===== config.mk =====
export PLATFORM = asap7
export DESIGN_NAME = riscv_boot_ctrl
export DESIGN_NICKNAME = d
export VERILOG_FILES = /design/src/rtl/riscv_boot_ctrl.sv
export SDC_FILE = /design/constraint.sdc
export NUM_CORES = 1
export LEC_CHECK = 0
export BUFFER_PORTS_ARGS = -buffer_cell BUFx2_ASAP7_75t_R
export CORE_ASPECT_RATIO = 0.7
export CORE_MARGIN = 3
export CORE_UTILIZATION = 50
export CORNER = BC
export CTS_BUF_LIST = BUFx16f_ASAP7_75t_R
export CTS_CLUSTER_SIZE = 14
export DETAILED_ROUTE_END_ITERATION = 8
export PLACE_DENSITY_LB_ADDON = 0.12
export SLEW_MARGIN = 10
export SYNTH_ARGS = -nofsm -noshare
export SYNTH_HDL_FRONTEND = slang
export SYNTH_SLANG_ARGS = --single-unit

===== constraint.sdc =====
# times in ps, capacitances in fF
create_clock -name clk -period 340 [get_ports clk]
set_input_delay 51 -clock clk [delete_from_list [all_inputs] [get_ports clk]]
set_output_delay 51 -clock clk [all_outputs]
set_load 1 [all_outputs]

===== src/rtl/riscv_boot_ctrl.sv =====
// Boot sequencer for the single-cycle RISC-V core: streams an image into
// instruction memory under core reset, runs it, and halts on breakpoint or cycle budget.
module riscv_boot_ctrl #(
  parameter int ADDR_W     = 8,
  parameter int MAX_CYCLES = 1000000
) (
  input  logic              clk,
  input  logic              reset,
  input  logic              load_start,
  input  logic [ADDR_W:0]   ld_count,
  input  logic              abort,
  input  logic              ld_valid,
  input  logic [31:0]       ld_data,
  output logic              ld_ready,
  output logic              imem_we,
  output logic [ADDR_W-1:0] imem_addr,
  output logic [31:0]       imem_wdata,
  output logic              cpu_reset,
  input  logic [31:0]       cpu_pc,
  input  logic              halt_en,
  input  logic [31:0]       halt_addr,
  output logic              running,
  output logic              done,
  output logic [1:0]        halt_reason,
  output logic [31:0]       run_cycles
);

  typedef enum logic [1:0] {
    S_IDLE,
    S_LOAD,
    S_RUN,
    S_DONE
  } state_t;

  localparam logic [ADDR_W:0] DEPTH_C = {1'b1, {ADDR_W{1'b0}}};
  localparam logic [ADDR_W:0] ONE_C   = {{ADDR_W{1'b0}}, 1'b1};
  localparam bit              BUDGET_ON = (MAX_CYCLES != 0);
  localparam logic [31:0]     LAST_CYC  = 32'(MAX_CYCLES - 1);

  localparam logic [1:0] HR_NONE   = 2'b00;
  localparam logic [1:0] HR_BREAK  = 2'b01;
  localparam logic [1:0] HR_BUDGET = 2'b10;

  state_t          state_q;
  state_t          state_d;
  logic [1:0]      reason_q;
  logic [1:0]      reason_d;
  logic            cpu_reset_q;
  logic [ADDR_W:0] idx_q;
  logic [ADDR_W:0] cnt_q;
  logic [ADDR_W:0] cnt_in;
  logic [31:0]     run_q;

  logic start_ok;
  logic xfer;
  logic last_word;
  logic bp_hit;
  logic bud_hit;
  logic run_entry;
  logic run_sat;

  // Handshake qualifiers and halt conditions.
  always_comb begin
    start_ok  = load_start & ~abort &
                ((state_q == S_IDLE) | (state_q == S_DONE));
    xfer      = (state_q == S_LOAD) & ld_valid & ~abort;
    last_word = (idx_q == (cnt_q - ONE_C));
    bp_hit    = halt_en & (cpu_pc == halt_addr);
    bud_hit   = BUDGET_ON & (run_q == LAST_CYC);
    cnt_in    = (ld_count > DEPTH_C) ? DEPTH_C : ld_count;
    run_sat   = (run_q == '1);
  end

  // Next-state and halt-reason selection; abort overrides everything.
  always_comb begin
    state_d  = state_q;
    reason_d = reason_q;
    unique case (state_q)
      S_IDLE, S_DONE: begin
        if (start_ok) begin
          reason_d = HR_NONE;
          if (ld_count == '0) begin
            state_d = S_RUN;
          end else begin
            state_d = S_LOAD;
          end
        end
      end
      S_LOAD: begin
        if (xfer && last_word) begin
          state_d = S_RUN;
        end
      end
      S_RUN: begin
        if (bp_hit) begin
          state_d  = S_DONE;
          reason_d = HR_BREAK;
        end else if (bud_hit) begin
          state_d  = S_DONE;
          reason_d = HR_BUDGET;
        end
      end
      default: begin
        state_d = S_IDLE;
      end
    endcase
    if (abort) begin
      state_d  = S_IDLE;
      reason_d = HR_NONE;
    end
  end

  assign run_entry = (state_d == S_RUN) & (state_q != S_RUN);

  // State, core reset and halt reason registers.
  always_ff @(posedge clk or negedge reset) begin
    if (!reset) begin
      state_q     <= S_IDLE;
      cpu_reset_q <= 1'b1;
      reason_q    <= HR_NONE;
    end else begin
      state_q     <= state_d;
      cpu_reset_q <= (state_d != S_RUN);
      reason_q    <= reason_d;
    end
  end

  // Load word index and latched, clamped word count.
  always_ff @(posedge clk or negedge reset) begin
    if (!reset) begin
      idx_q <= '0;
      cnt_q <= '0;
    end else if (start_ok) begin
      idx_q <= '0;
      cnt_q <= cnt_in;
    end else if (xfer) begin
      idx_q <= idx_q + ONE_C;
    end
  end

  // Run-cycle counter: cleared on RUN entry, saturating, held on abort.
  always_ff @(posedge clk or negedge reset) begin
    if (!reset) begin
      run_q <= '0;
    end else if (abort) begin
      run_q <= run_q;
    end else if (run_entry) begin
      run_q <= '0;
    end else if ((state_q == S_RUN) && !run_sat) begin
      run_q <= run_q + 32'd1;
    end
  end

  // Output decode.
  always_comb begin
    ld_ready    = (state_q == S_LOAD);
    imem_we     = xfer & ld_ready;
    imem_addr   = idx_q[ADDR_W-1:0];
    imem_wdata  = ld_data;
    cpu_reset   = cpu_reset_q;
    running     = (state_q == S_RUN);
    done        = (state_q == S_DONE);
    halt_reason = reason_q;
    run_cycles  = run_q;
  end

endmodule


Yosys cells after proc, flatten, opt, wreduce, memory -nomap -nowiden:

Index checks and enable logic that the tools add are counted.

* logic and storage cells: 59
* ROM bits: 0
* memories: 0
* register bits: 55
* output and inout bits: 79
* bits in latches: 0
* input bits: 111
* bits in writable memories: 0

* $add $sub $neg: 3
* $mul: 0
* muxes and demuxes: 17
* divide/modulo/power cells: 0
* shifts and indexed selects: 0
* order comparisons: 1
* eq/ne operators: 12
* reductions and logical operators: 11
* bitwise gates (word level): 9

Operator list (number)
* 2-to-1 mux 32 bit: 2
* adder 32 x 1 -> 32 bit, second input constant: 1
* equality test 32 x 20 -> 1 bit, second input constant: 1
* equality test 32 bit: 1
* equality test 32 bit, second input constant: 1
* 2-to-1 mux 9 bit: 3
* 2-to-1 mux 2 bit: 10
* adder 9 x 1 -> 9 bit, second input constant: 1
* equality test 9 bit: 1
* > comparator 9 bit, second input constant: 1
* zero test 9 bit: 1
* subtractor 9 x 1 -> 9 bit, second input constant: 1
* bitwise AND 1 bit: 7
* equality test 2 bit, second input constant: 3
* case mux 2 bit (3 select lines): 1
* != test 2 bit, second input constant: 2
* != test 4 x 2 -> 1 bit, second input constant: 1
* case mux 2 bit (2 select lines): 1
* nonzero test 2 bit: 2
* != test 3 bit, second input constant: 1
* AND reduction 3 bit: 1
* nonzero test 3 bit: 1
* equality test 2 x 1 -> 1 bit, second input constant: 1
* logical AND 1 bit: 2
* 6 further kinds: 6

Longest topological paths before layout:

Gate-level depths: netlist of the first run.

* word-level depth: 11
* gate-level depth with buffers: 9
* mapped depth without buffers: 7

Least setup slack after synthesis of the first run:

OpenSTA, ideal clock, no wires.

* path kind: reg-to-reg
* start point: reg state_q[0]
* end point: reg run_q[17] (netlist: run_cycles[17])
* cell stages (with the launch flop): 10
* setup slack: 62.4 ps
* required time: 334.1 ps
* clock period less this slack: 277.6 ps
* path buffers: 2
* arrival: 271.7 ps
* library setup time: 5.9 ps
* cell sequence: DFFASRHQNx1 XOR2x2 OR3x1 BUFx3 OR4x1 OA211x2 AO21x1 OR5x1 BUFx6f OA211x2

* word-level cells in the longest chain between the ends: 11
* elaborated cells between the ends (all ways): 23
* classes of those cells: 5 x eq/ne; 7 x mux; 5 x bitwise; 6 x reduce/logical

RTL lines
* start: declaration: RTL line 44 `state_t state_q;`
* start signal: assignment: RTL line 122 `state_q <= state_d;`
* equality test 2 x 1 -> 1 bit: RTL line 66, 78
* bitwise AND 1 bit (2 in series): RTL line 66 `xfer = (state_q == S_LOAD) & ld_valid & ~abort;`
* logical AND 1 bit: RTL line 90 `if (xfer && last_word) begin`
* 2-to-1 mux 2 bit: RTL line 90
* case mux 2 bit (3 select lines): RTL line 78 `unique case (state_q)`
* 2-to-1 mux 2 bit: RTL line 107 `if (abort) begin`
* equality test 2 bit: RTL line 113 `assign run_entry = (state_d == S_RUN) & (state_q != S_RUN);`
* bitwise AND 1 bit: RTL line 113
* nonzero test 2 bit (no line)
* AND reduction 2 bit (no line)
* end signal: assignment: RTL line 146 `run_q <= run_q;`
* end signal: assignment: RTL line 150 `run_q <= run_q + 32'd1;`
* end: declaration: RTL line 52 `logic [31:0] run_q;`

Several ways; a longest one is shown, not always the timed one.
A chain may end at the register's enable or synchronous reset.

Worst setup path in the final report of the first run:

* start point: reg state_q[1]
* end point: reg run_q[17] (netlist: run_cycles[17])

Same word-level chain as after synthesis.

==> metrics.yaml, run 1 <==
grt_pass1_vias: 4063
period_minus_slack_ps: 307.2
die_w_um: 18.76
cts_max_level: 2
end_kind: "flop"
synth_area_um2: 57.01
clk_latency_ps: 34
seqPwrFrac_pct: 34.9
post_dp_cell_area_um2: 67.10
fin_nets: 695
synth_seq_area_share_pct: 36.57
areaGrowthSynthToFinish_pct: 21.28
r2r_start: "state_q[1]"
arrival_ps: 335
yosys.area_share.adder_pct: 0.2302
synth_warnings: 1
cts_resized: 0
ctsHoldBuffers: 0
firstDrtPassIters: 4
start_util_pct: 51.99
wl_m3_um: 547
ant_nets: 0
drive_gt1_share_pct: 39.32
r2r_cells: 8
cts_setup_buffers: 0
critPathMaxStageDelay_ps: 55
synth_cell_types: 32
cp.buffers_inverters: 2
path_max_fanout: 32
tns_ps: 0
power.switching_mw: 0.1984
vias: 4314
place.port_buffers: 125
core_area_um2: 109.6
grt_max_degree: 34
worstReg2RegEnd: "run_cycles[17]"
crit_type: "reg2reg"
wl_m4_um: 271
rows: 32
m2Wirelength_um: 483
clkPwrFrac_pct: 37.2
dp_hpwl_um: 1209
fin_skew_ps: 2.571
yosysMostFrequentCell: "INVx1"
via_per_inst: 6.647
wl_um: 1429
cts_made_buffers: 5
setup_viol_count_final: 0
grt_pass1_wl_um: 2111
synth_flop_cell: "DFFASRHQNx1"
drcViolationCount: 0
cts_tree: "done"
yosysTopAreaCell: "DFFASRHQNx1"
r2r_setup_slack_ps: 33
n_antenna_cell: 0
max_cap_viol_count: 0
powerDensity_mw_per_mm2: 9191
yosys.area.top_type_share_pct: 36.57
holdCritPathClass: "in2async"
place_congestion: 0.5662
die_y_um: 14.93
intPower_mw: 0.4370
ir_drop_mv: 3.580
syn_area_per_cell_um2: 0.1290
synthTopCellsByCount: "INVx1, DFFASRHQNx1, BUFx2"
startpoint_type: "flop"
outcome: "complete, no violations"
grt_use_total_pct: 5.988
async_reset_ff_share_pct: 100.0
p_sw_share_pct: 31.22
synth_xor_area_share_pct: 13.50
fin_hold_ws_ps: 31.28
synth_compound_area_share_pct: 12.10
finalCritPeriodShare_pct: 90.37
synth_seq_cells: 55
crit_chain: "INVx1, OR4x1, OR3x1, OR5x1, AO21x1, OR5x1, BUFx3, OA211x2"
root_buffer: "BUFx16f"
wl_per_cell_um: 2.202
crit_top_cell: "OR5x1"
synth_comb_area_leader: "simple AND/OR/NAND/NOR gates"
synth_area_leaders: "DFFASRHQNx1, XNOR2x2, INVx1, BUFx2, XOR2x2"
netlist_instances: 442
rsz0062_at_grt: "false"
overflow: 0
finalHoldViolations: 0
clk_pin_slew_ps: 11
drtIter0Drc: 109
fmax_ghz: 3.255
critical_path_required_ps: 367
yosys.area_share.simple_pct: 25.06
cts_sinks: 55
path_delay_family: "simple AND/OR/NAND/NOR gates"
tightest_slew_ps: 121.9
maxSlewHeadroom_pct: 61.90
boundaryPins: 190
final_area_um2: 69.14
crit_slowest_cell: "DFFASRHQNx1"
comb_power_share_pct: 28.0
cts.path.max_buffers: 2
p_leak_nw: 36.89
slew_violations: 0
die_area_um2: 280.2
-- final cells by class --
| class | instances | area, um2 |
|---|---|---|
| multi-input combinational | 257 | 29.01 |
| fill | 631 | 40.50 |
| clock buffer | 5 | 1.604 |
| timing repair buffer | 128 | 9.375 |
| clock inverter | 3 | 0.4374 |
| tie | 55 | 2.406 |
| tap | 64 | 1.866 |
| sequential | 55 | 20.85 |
| inverter | 82 | 3.587 |
-- layout by cell type, fill, tap and decap left out, types with 6 or more instances in the layout --
cell type and instances:
AND2x2 26, AND3x1 32, AND4x1 11, AND5x1 6, AO21x1 18, AO22x1 9, BUFx2 125, DFFASRHQNx1 55
INVx1 82, NAND2x1 15, NOR2x1 9, OA211x2 7, OAI21x1 12, OR2x2 6, OR3x1 11, OR4x1 22
TIEHIx1 55, XNOR2x2 29, XOR2x2 19
-- power groups by stage --
stage	combinational, mW	clock [mW]	sequential (mW)
2_1_floorplan	0.136	0	0.221
3_3_place_gp	0.177	0	0.224
3_5_place_dp	0.179	0	0.225
4_1_cts	0.179	0.239	0.222
5_1_grt	0.187	0.248	0.223
6_report	0.178	0.236	0.222
-- worst reg2reg max path, delay by kind of cell (launching register included) --
family / cells / stage delay, ps
buffers and inverters: 2 / 48
AO/OA/AOI/OAI: 2 / 71
flip-flops: 1 / 55
AND/OR/NAND/NOR: 4 / 128
-- flip-flops by register name (all words and copies together) (netlist names) --
signal	cells
run_cycles	32
halt_reason	2
cnt_q	9
idx_q	9
state_q	2
cpu_reset	1
-- per-stage QoR --
| stage | util (%) | worst slack [ps] | std cells | total power, mW |
|---|---|---|---|---|
| after floorplan | - | 62.38 | 496 | 0.3568 |
| after global placement | 61.20 | 42.66 | 641 | 0.4009 |
| after detailed placement | 61.20 | 38.81 | 641 | 0.4037 |
| after CTS | 63.06 | 38.50 | 649 | 0.6396 |
| after global routing | 63.06 | 26.63 | 649 | 0.6578 |
| final | 63.06 | 32.75 | 649 | 0.6355 |
-- worst max path at each step --
stage                     from  slack (ps)              to  cells past startpoint
floorplan           state_q[0]          62  run_cycles[17]                      9
global placement      idx_q[2]          43  run_cycles[17]                      8
detailed placement    idx_q[2]          39  run_cycles[11]                      8
CTS                   cnt_q[1]          38  run_cycles[11]                      8
global route          cnt_q[1]          27  run_cycles[17]                      8
finish              state_q[1]          33  run_cycles[17]                      8
-- routing by layer --
metal | GRT usage, % | vias to the layer above
M7 | 0 | -
M5 | 3.538 | 4
M3 | 9.540 | 289
M2 | 11.28 | 2236
M4 | 5.696 | 128
M6 | 0.06549 | 0
M1 | - | 1657
-- logic make-up (layout without fill, tap and decap cells) --
kind of cell / after synthesis / count (layout)
compound gates: 60 / 60
xor+xnor: 48 / 48
fa+ha+maj: 1 / 1
buf+inv: 129 / 218
flops: 55 / 55
other cells: 1 / 55
simple gates: 148 / 148
Power figures use the tool's default switching activity.
==> inputs of run 2 (changes only) <==
- RECOVER_POWER: not set -> 50
==> run 2 against run 1 <==
Against the previous run:
- clock skew stayed put
- cell count unchanged
- core utilization hardly changed
- count of clock-buffer cells in the layout unchanged
- clock power hardly changed
- worst setup slack did not move
- total power barely moved
- non-clock buffer count unchanged
- sequential share of layout area about the same
- critical endpoint unchanged
- die area stayed put
- via count did not move
- largest cell class unchanged
- combinational power hardly changed
==> metrics.yaml, run 2 (same netlist as run 1, synthesis figures left out) <==
outcome: "complete, no violations"  # unchanged
vias: 4314  # unchanged
grt_max_degree: 34  # unchanged
crit_top_cell: "OR5x1"  # unchanged
finalHoldViolations: 0  # unchanged
seq_area_um2: 20.85  # unchanged
cp.buffers_inverters: 2  # unchanged
grt_pass1_vias: 4063  # unchanged
die_area_um2: 280.2  # unchanged
fin_skew_ps: 2.571  # unchanged
drtIter0Drc: 109  # unchanged
wl_m4_um: 271  # unchanged
arrival_ps: 335  # about the same
path_delay_family: "simple AND/OR/NAND/NOR gates"  # unchanged
layout.cells.non_filler: 649  # unchanged
comb_power_share_pct: 27.9  # was 28.0%
maxSlewHeadroom_pct: 62.04  # was 61.90%
crit_chain: "INVx1, OR4x1, OR3x1, OR5x1, AO21x1, OR5x1, BUFx3, OA211x2"  # unchanged
drive_gt1_share_pct: 39.32  # unchanged
slew_violations: 0  # unchanged
grt_pass1_wl_um: 2111  # unchanged
largest_reg_flops: 32  # unchanged
power.switching_mw: 0.1984  # about the same
m2Wirelength_um: 483  # unchanged
multi_input_area_um2: 29.01  # unchanged
overflow: 0  # unchanged
tightest_slew_ps: 121.5  # was 121.9 ps
intPower_mw: 0.4369  # was 0.4370 mW
wl_um: 1429  # unchanged
drcViolationCount: 0  # unchanged
nFillCells: 630  # was 631
ir_drop_mv: 3.580  # about the same
ctsHoldBuffers: 0  # unchanged
critical_path_required_ps: 367  # about the same
cts_setup_buffers: 0  # unchanged
fin_nets: 695  # unchanged
fmax_ghz: 3.255  # unchanged
fin_util_pct: 63.05  # was 63.06%
post_dp_cell_area_um2: 67.10  # unchanged
clkPwrFrac_pct: 37.2  # about the same
crit_type: "reg2reg"  # unchanged
wl_per_cell_um: 2.202  # unchanged
crit_slowest_cell: "DFFASRHQNx1"  # unchanged
clk_latency_ps: 34  # about the same
powerDensity_mw_per_mm2: 9192  # was 9191 mW/mm2
firstDrtPassIters: 4  # unchanged
dp_hpwl_um: 1209  # unchanged
die_w_um: 18.76  # unchanged
core_area_um2: 109.6  # unchanged
boundaryPins: 190  # unchanged
cts_max_level: 2  # unchanged
cts_resized: 0  # unchanged
areaGrowthSynthToFinish_pct: 21.25  # was 21.28%
grt_use_total_pct: 5.988  # unchanged
setup_viol_count_final: 0  # unchanged
cts_sinks: 55  # unchanged
seqPwrFrac_pct: 34.9  # about the same
rsz0062_at_grt: "false"  # unchanged
wl_m3_um: 547  # unchanged
cts.path.max_buffers: 2  # unchanged
tns_ps: 0  # unchanged
ant_nets: 0  # unchanged
n_antenna_cell: 0  # unchanged
place_congestion: 0.5662  # unchanged
end_kind: "flop"  # unchanged
cts_tree: "done"  # unchanged
path_max_fanout: 32  # unchanged
setup_slack_ps: 32.75  # unchanged
die_y_um: 14.93  # unchanged
root_buffer: "BUFx16f"  # unchanged
rows: 32  # unchanged
via_per_inst: 6.647  # unchanged
critPathMaxStageDelay_ps: 55  # about the same
holdCritPathClass: "in2async"  # unchanged
cts_made_buffers: 5  # unchanged
dp.cells: 641  # unchanged
start_util_pct: 51.99  # unchanged
final_area_um2: 69.12  # was 69.14 um2
place.port_buffers: 125  # unchanged
p_leak_nw: 36.87  # was 36.89 nW
max_cap_viol_count: 0  # unchanged
dp_slack_ps: 38.81  # unchanged
final_cell_mix: "BUFx2, INVx1, DFFASRHQNx1, TIEHIx1, AND3x1"  # unchanged
layout_commonest_cell: "BUFx2"  # unchanged
startpoint_type: "flop"  # unchanged
period_minus_slack_ps: 307.2  # unchanged
finalCritPeriodShare_pct: 90.37  # unchanged
clk_pin_slew_ps: 11  # about the same
p_sw_share_pct: 31.22  # about the same
-- run 2: cell types whose count changed in the layout (fill, tap and decap cells not counted) --
| cell | previous run | this run |
|---|---|---|
| BUFx2 | 125 | 126 |
| BUFx3 | 3 | 2 |
-- run 2: layout make-up --
class / count / area share (%)
Timing Repair Buffer: 128 / 13.54
Tie cell: 55 / 3.480
Sequential cell: 55 / 30.16
Multi-Input combinational cell: 257 / 41.97
Tap cell: 64 / 2.700
Inverter: 82 / 5.189
Clock inverter: 3 / 0.6328
Clock buffer: 5 / 2.320
-- run 2: worst paths after layout --
check	startpoint	to	slack [ps]	cells after the start
setup / recovery	state_q[1]	run_cycles[17]	33	8
hold / removal	reset	idx_q[7]	31	1
setup reg to reg	state_q[1]	run_cycles[17]	33	8
hold reg to reg	halt_reason[1]	halt_reason[1]	49	2
max in group asynchronous	reset	idx_q[4]	215	2
min in group clk	ld_count[8]	cnt_q[8]	34	2
-- run 2: stage by stage --
stage | power, mW | hold WS [ps]
finish | 0.6354 | 31.22
global route | 0.6577 | 32.87
CTS | 0.6396 | 32.28
detailed placement | 0.4037 | 48.43
global placement | 0.4009 | 48.10
floorplan | 0.3568 | 25.21
-- run 2: power by group through the flow --
stage / combinational [mW] / clock [mW] / sequential [mW]
floorplan: 0.136 / 0 / 0.221
global placement: 0.177 / 0 / 0.224
detailed placement: 0.179 / 0 / 0.225
CTS: 0.179 / 0.239 / 0.222
global route: 0.187 / 0.248 / 0.223
finish: 0.178 / 0.236 / 0.222
-- run 2: metal layers --
layer | vias to the layer above | global-route usage [%]
M3 | 289 | 9.540
M2 | 2236 | 11.28
M1 | 1657 | -
M7 | - | 0
M6 | 0 | 0.06549
M5 | 4 | 3.538
M4 | 128 | 5.696
==> inputs of run 3 (changes only) <==
- ABC_AREA: not set -> 1
==> run 3 against run 2 <==
Against the previous run:
- worst setup slack worse by 18 ps
- count of clock-buffer cells in the layout did not move
- clock power is essentially flat
- fmax down 5.5%
- sequential power down 9.9%
- synthesized cell count up 43%
- non-clock buffer count grew 6
- critical path type unchanged
- wire length up 24%
- critical path depth rose by 4
- total power up 1.5%
- synthesized area increased by 32%
- critical endpoint is now run_cycles[10]
- sequential share of layout area decreased by 6.4 points
==> metrics.yaml, run 3 <==
outcome: "complete, no violations"  # unchanged
wl_m3_um: 686  # was 547 um
grt_max_degree: 34  # unchanged
synthTopCellsByCount: "INVx1, NAND2x1, NOR2x1"  # was INVx1, DFFASRHQNx1, BUFx2
critPathMaxStageDelay_ps: 50  # was 55 ps
crit_type: "reg2reg"  # unchanged
largest_reg_flops: 32  # unchanged
fin_nets: 890  # was 695
synth_warnings: 1  # unchanged
layout.cells.non_filler: 854  # was 649
slew_violations: 0  # unchanged
max_cap_viol_count: 0  # unchanged
drcViolationCount: 0  # unchanged
wl_per_cell_um: 2.069  # was 2.202 um
die_y_um: 16.27  # was 14.93 um
clk_pin_slew_ps: 11  # about the same
place.port_buffers: 125  # unchanged
path_max_fanout: 15  # was 32
boundaryPins: 190  # unchanged
tightest_slew_ps: 117.9  # was 121.5 ps
m2Wirelength_um: 646  # was 483 um
core_area_um2: 146.2  # was 109.6 um2
p_sw_share_pct: 37.32  # was 31.22%
synth_cell_types: 33  # was 32
layout_commonest_cell: "BUFx2"  # unchanged
crit_slowest_cell: "DFFASRHQNx1"  # unchanged
yosys.area.top_type_share_pct: 27.70  # was 36.57%
die_area_um2: 336.1  # was 280.2 um2
synth_area_um2: 75.26  # was 57.01 um2
cts_setup_buffers: 0  # unchanged
cts_sinks: 55  # unchanged
yosysMostFrequentCell: "INVx1"  # unchanged
ir_drop_mv: 3.102  # was 3.580 mV
setup_viol_count_final: 0  # unchanged
p_leak_nw: 50.21  # was 36.87 nW
maxSlewHeadroom_pct: 63.16  # was 62.04%
via_per_inst: 6.323  # was 6.647
ctsHoldBuffers: 0  # unchanged
ant_nets: 0  # unchanged
crit_chain: "NOR2x1, AND3x1, NAND2x2, NOR2x1, AND4x2, NAND3x1, NOR2x1, AOI21x1, BUFx6f, NAND2x1, XOR2x2, NOR2x1"  # was INVx1, OR4x1, OR3x1, OR5x1, AO21x1, OR5x1, BUFx3, OA211x2
rows: 37  # was 32
fmax_ghz: 3.075  # was 3.255 GHz
cts.path.max_buffers: 2  # unchanged
tns_ps: 0  # unchanged
holdCritPathClass: "in2reg"  # was in2async
synth_flop_cell: "DFFASRHQNx1"  # unchanged
synth_seq_cells: 55  # unchanged
period_minus_slack_ps: 325.2  # was 307.2 ps
clkPwrFrac_pct: 36.4  # was 37.2%
cp.buffers_inverters: 1  # was 2
netlist_instances: 633  # was 442
drtIter0Drc: 70  # was 109
synth_seq_area_share_pct: 27.70  # was 36.57%
cts_resized: 0  # unchanged
wl_um: 1767  # was 1429 um
r2r_setup_slack_ps: 15  # was 33 ps
syn_area_per_cell_um2: 0.1189  # was 0.1290 um2
fin_skew_ps: 2.793  # was 2.571 ps
cts_made_buffers: 5  # unchanged
areaGrowthSynthToFinish_pct: 16.41  # was 21.25%
die_w_um: 20.66  # was 18.76 um
yosysTopAreaCell: "DFFASRHQNx1"  # unchanged
crit_top_cell: "NOR2x1"  # was OR5x1
cts_max_level: 2  # unchanged
final_cell_mix: "BUFx2, INVx1, NAND2x1"  # was BUFx2, INVx1, DFFASRHQNx1, TIEHIx1, AND3x1
overflow: 0  # unchanged
root_buffer: "BUFx16f"  # unchanged
worstHoldPathCells: 2
dp.cells: 846  # was 641
async_reset_ff_share_pct: 100.0  # unchanged
vias: 5400  # was 4,314
cts_tree: "done"  # unchanged
critical_path_required_ps: 360  # was 367 ps
drive_gt1_share_pct: 26.15  # was 39.32%
grt_pass1_wl_um: 2727  # was 2111 um
power.switching_mw: 0.2407  # was 0.1984 mW
finalCritPeriodShare_pct: 95.66  # was 90.37%
dp_hpwl_um: 1541  # was 1209 um
path_delay_family: "simple AND/OR/NAND/NOR gates"  # unchanged
firstDrtPassIters: 4  # unchanged
synth_area_leaders: "DFFASRHQNx1, NAND2x1, NOR2x1, NAND3x1, INVx1"  # was DFFASRHQNx1, XNOR2x2, INVx1, BUFx2, XOR2x2
arrival_ps: 345  # was 335 ps
place_congestion: 0.5602  # was 0.5662
rsz0062_at_grt: "false"  # unchanged
grt_pass1_vias: 5206  # was 4,063
clk_latency_ps: 34  # about the same
startpoint_type: "flop"  # unchanged
wl_m4_um: 347  # was 271 um
r2r_cells: 12  # was 8
n_antenna_cell: 0  # unchanged
grt_use_total_pct: 6.327  # was 5.988%
powerDensity_mw_per_mm2: 7361  # was 9192 mW/mm2
intPower_mw: 0.4042  # was 0.4369 mW
comb_power_share_pct: 32.5  # was 27.9%
start_util_pct: 51.48  # was 51.99%
seqPwrFrac_pct: 31.0  # was 34.9%
crit_cells: 12  # was 8
end_kind: "flop"  # unchanged
finalHoldViolations: 0  # unchanged
-- run 3: cell types whose count changed after synthesis, sizes merged, moves of 10 or more --
cell,previous run,this run
NAND2,15,102
NOR2,9,81
INV,82,126
NAND3,3,41
AOI21,4,24
XNOR2,29,9
OR4,22,3
AND2,26,10
OAI21,12,23
OR3,11,0
AO21,18,8
NOR3,2,12
-- run 3: cells by family after synthesis --
| kind of cell | share of synthesized area (%) |
|---|---|
| xor+xnor | 6.393 |
| simple gates | 39.62 |
| flops | 27.70 |
| other cells | 0.05812 |
| compound gates | 13.64 |
| buf+inv | 12.59 |
-- run 3: worst paths after layout --
check	startpoint	end
worst min register to register	halt_reason[0]	halt_reason[0]
worst max register to register	run_cycles[0]	run_cycles[10]
max in group asynchronous	reset	run_cycles[4]
worst min-delay path	ld_count[4]	cnt_q[4]
worst max-delay path	run_cycles[0]	run_cycles[10]
min in group asynchronous	reset	run_cycles[14]
-- run 3: power by group through the flow --
stage / registers (mW) / logic, mW / clock network [mW]
floorplan: 0.199 / 0.176 / 0
global route: 0.201 / 0.222 / 0.243
finish: 0.200 / 0.210 / 0.235
global placement: 0.203 / 0.208 / 0
CTS: 0.200 / 0.212 / 0.236
detailed placement: 0.204 / 0.211 / 0
-- run 3: cell type report --
type | instances | area [um2]
clock buffers | 5 | 1.604
fillers | 813 | 58.58
clock inverters | 3 | 0.1895
repair buffers | 134 | 9.944
tie cells | 55 | 2.406
well taps | 74 | 2.158
multi-input cells | 402 | 44.89
flip-flops and latches | 55 | 20.85
inverters | 126 | 5.570
-- run 3: metrics by stage --
stage	worst slack (ps)	area, um2	hold slack, ps	power, mW	utilization (%)
6_report	14.76	87.61	30.44	0.6449	59.93
5_1_grt	7.190	87.61	29.49	0.6659	59.93
4_1_cts	21.29	87.64	29.03	0.6478	59.95
3_5_place_dp	23.91	85.85	38.73	0.4149	58.72
3_3_place_gp	26.77	85.85	37.68	0.4114	58.72
2_1_floorplan	53.30	77.62	25.21	0.3745	-
-- run 3: worst register-to-register path, delay by kind of cell, from the launching register on --
| kind | cells | stage delay, ps |
|---|---|---|
| AO/OA/AOI/OAI | 1 | 22 |
| flip-flops | 1 | 50 |
| XOR/XNOR | 1 | 24 |
| AND/OR/NAND/NOR | 9 | 189 |
| buffers and inverters | 1 | 27 |
-- run 3: metal layers --
layer / track usage, % / share of wire [%] / vias to the layer above
M1: - / - / 2165
M2: 12.91 / 37 / 2819
M3: 10.52 / 39 / 311
M4: 5.856 / 20 / 91
M5: 1.995 / 4.7 / 14
M6: 0.2120 / 0.23 / 0
M7: 0 / 0 / -
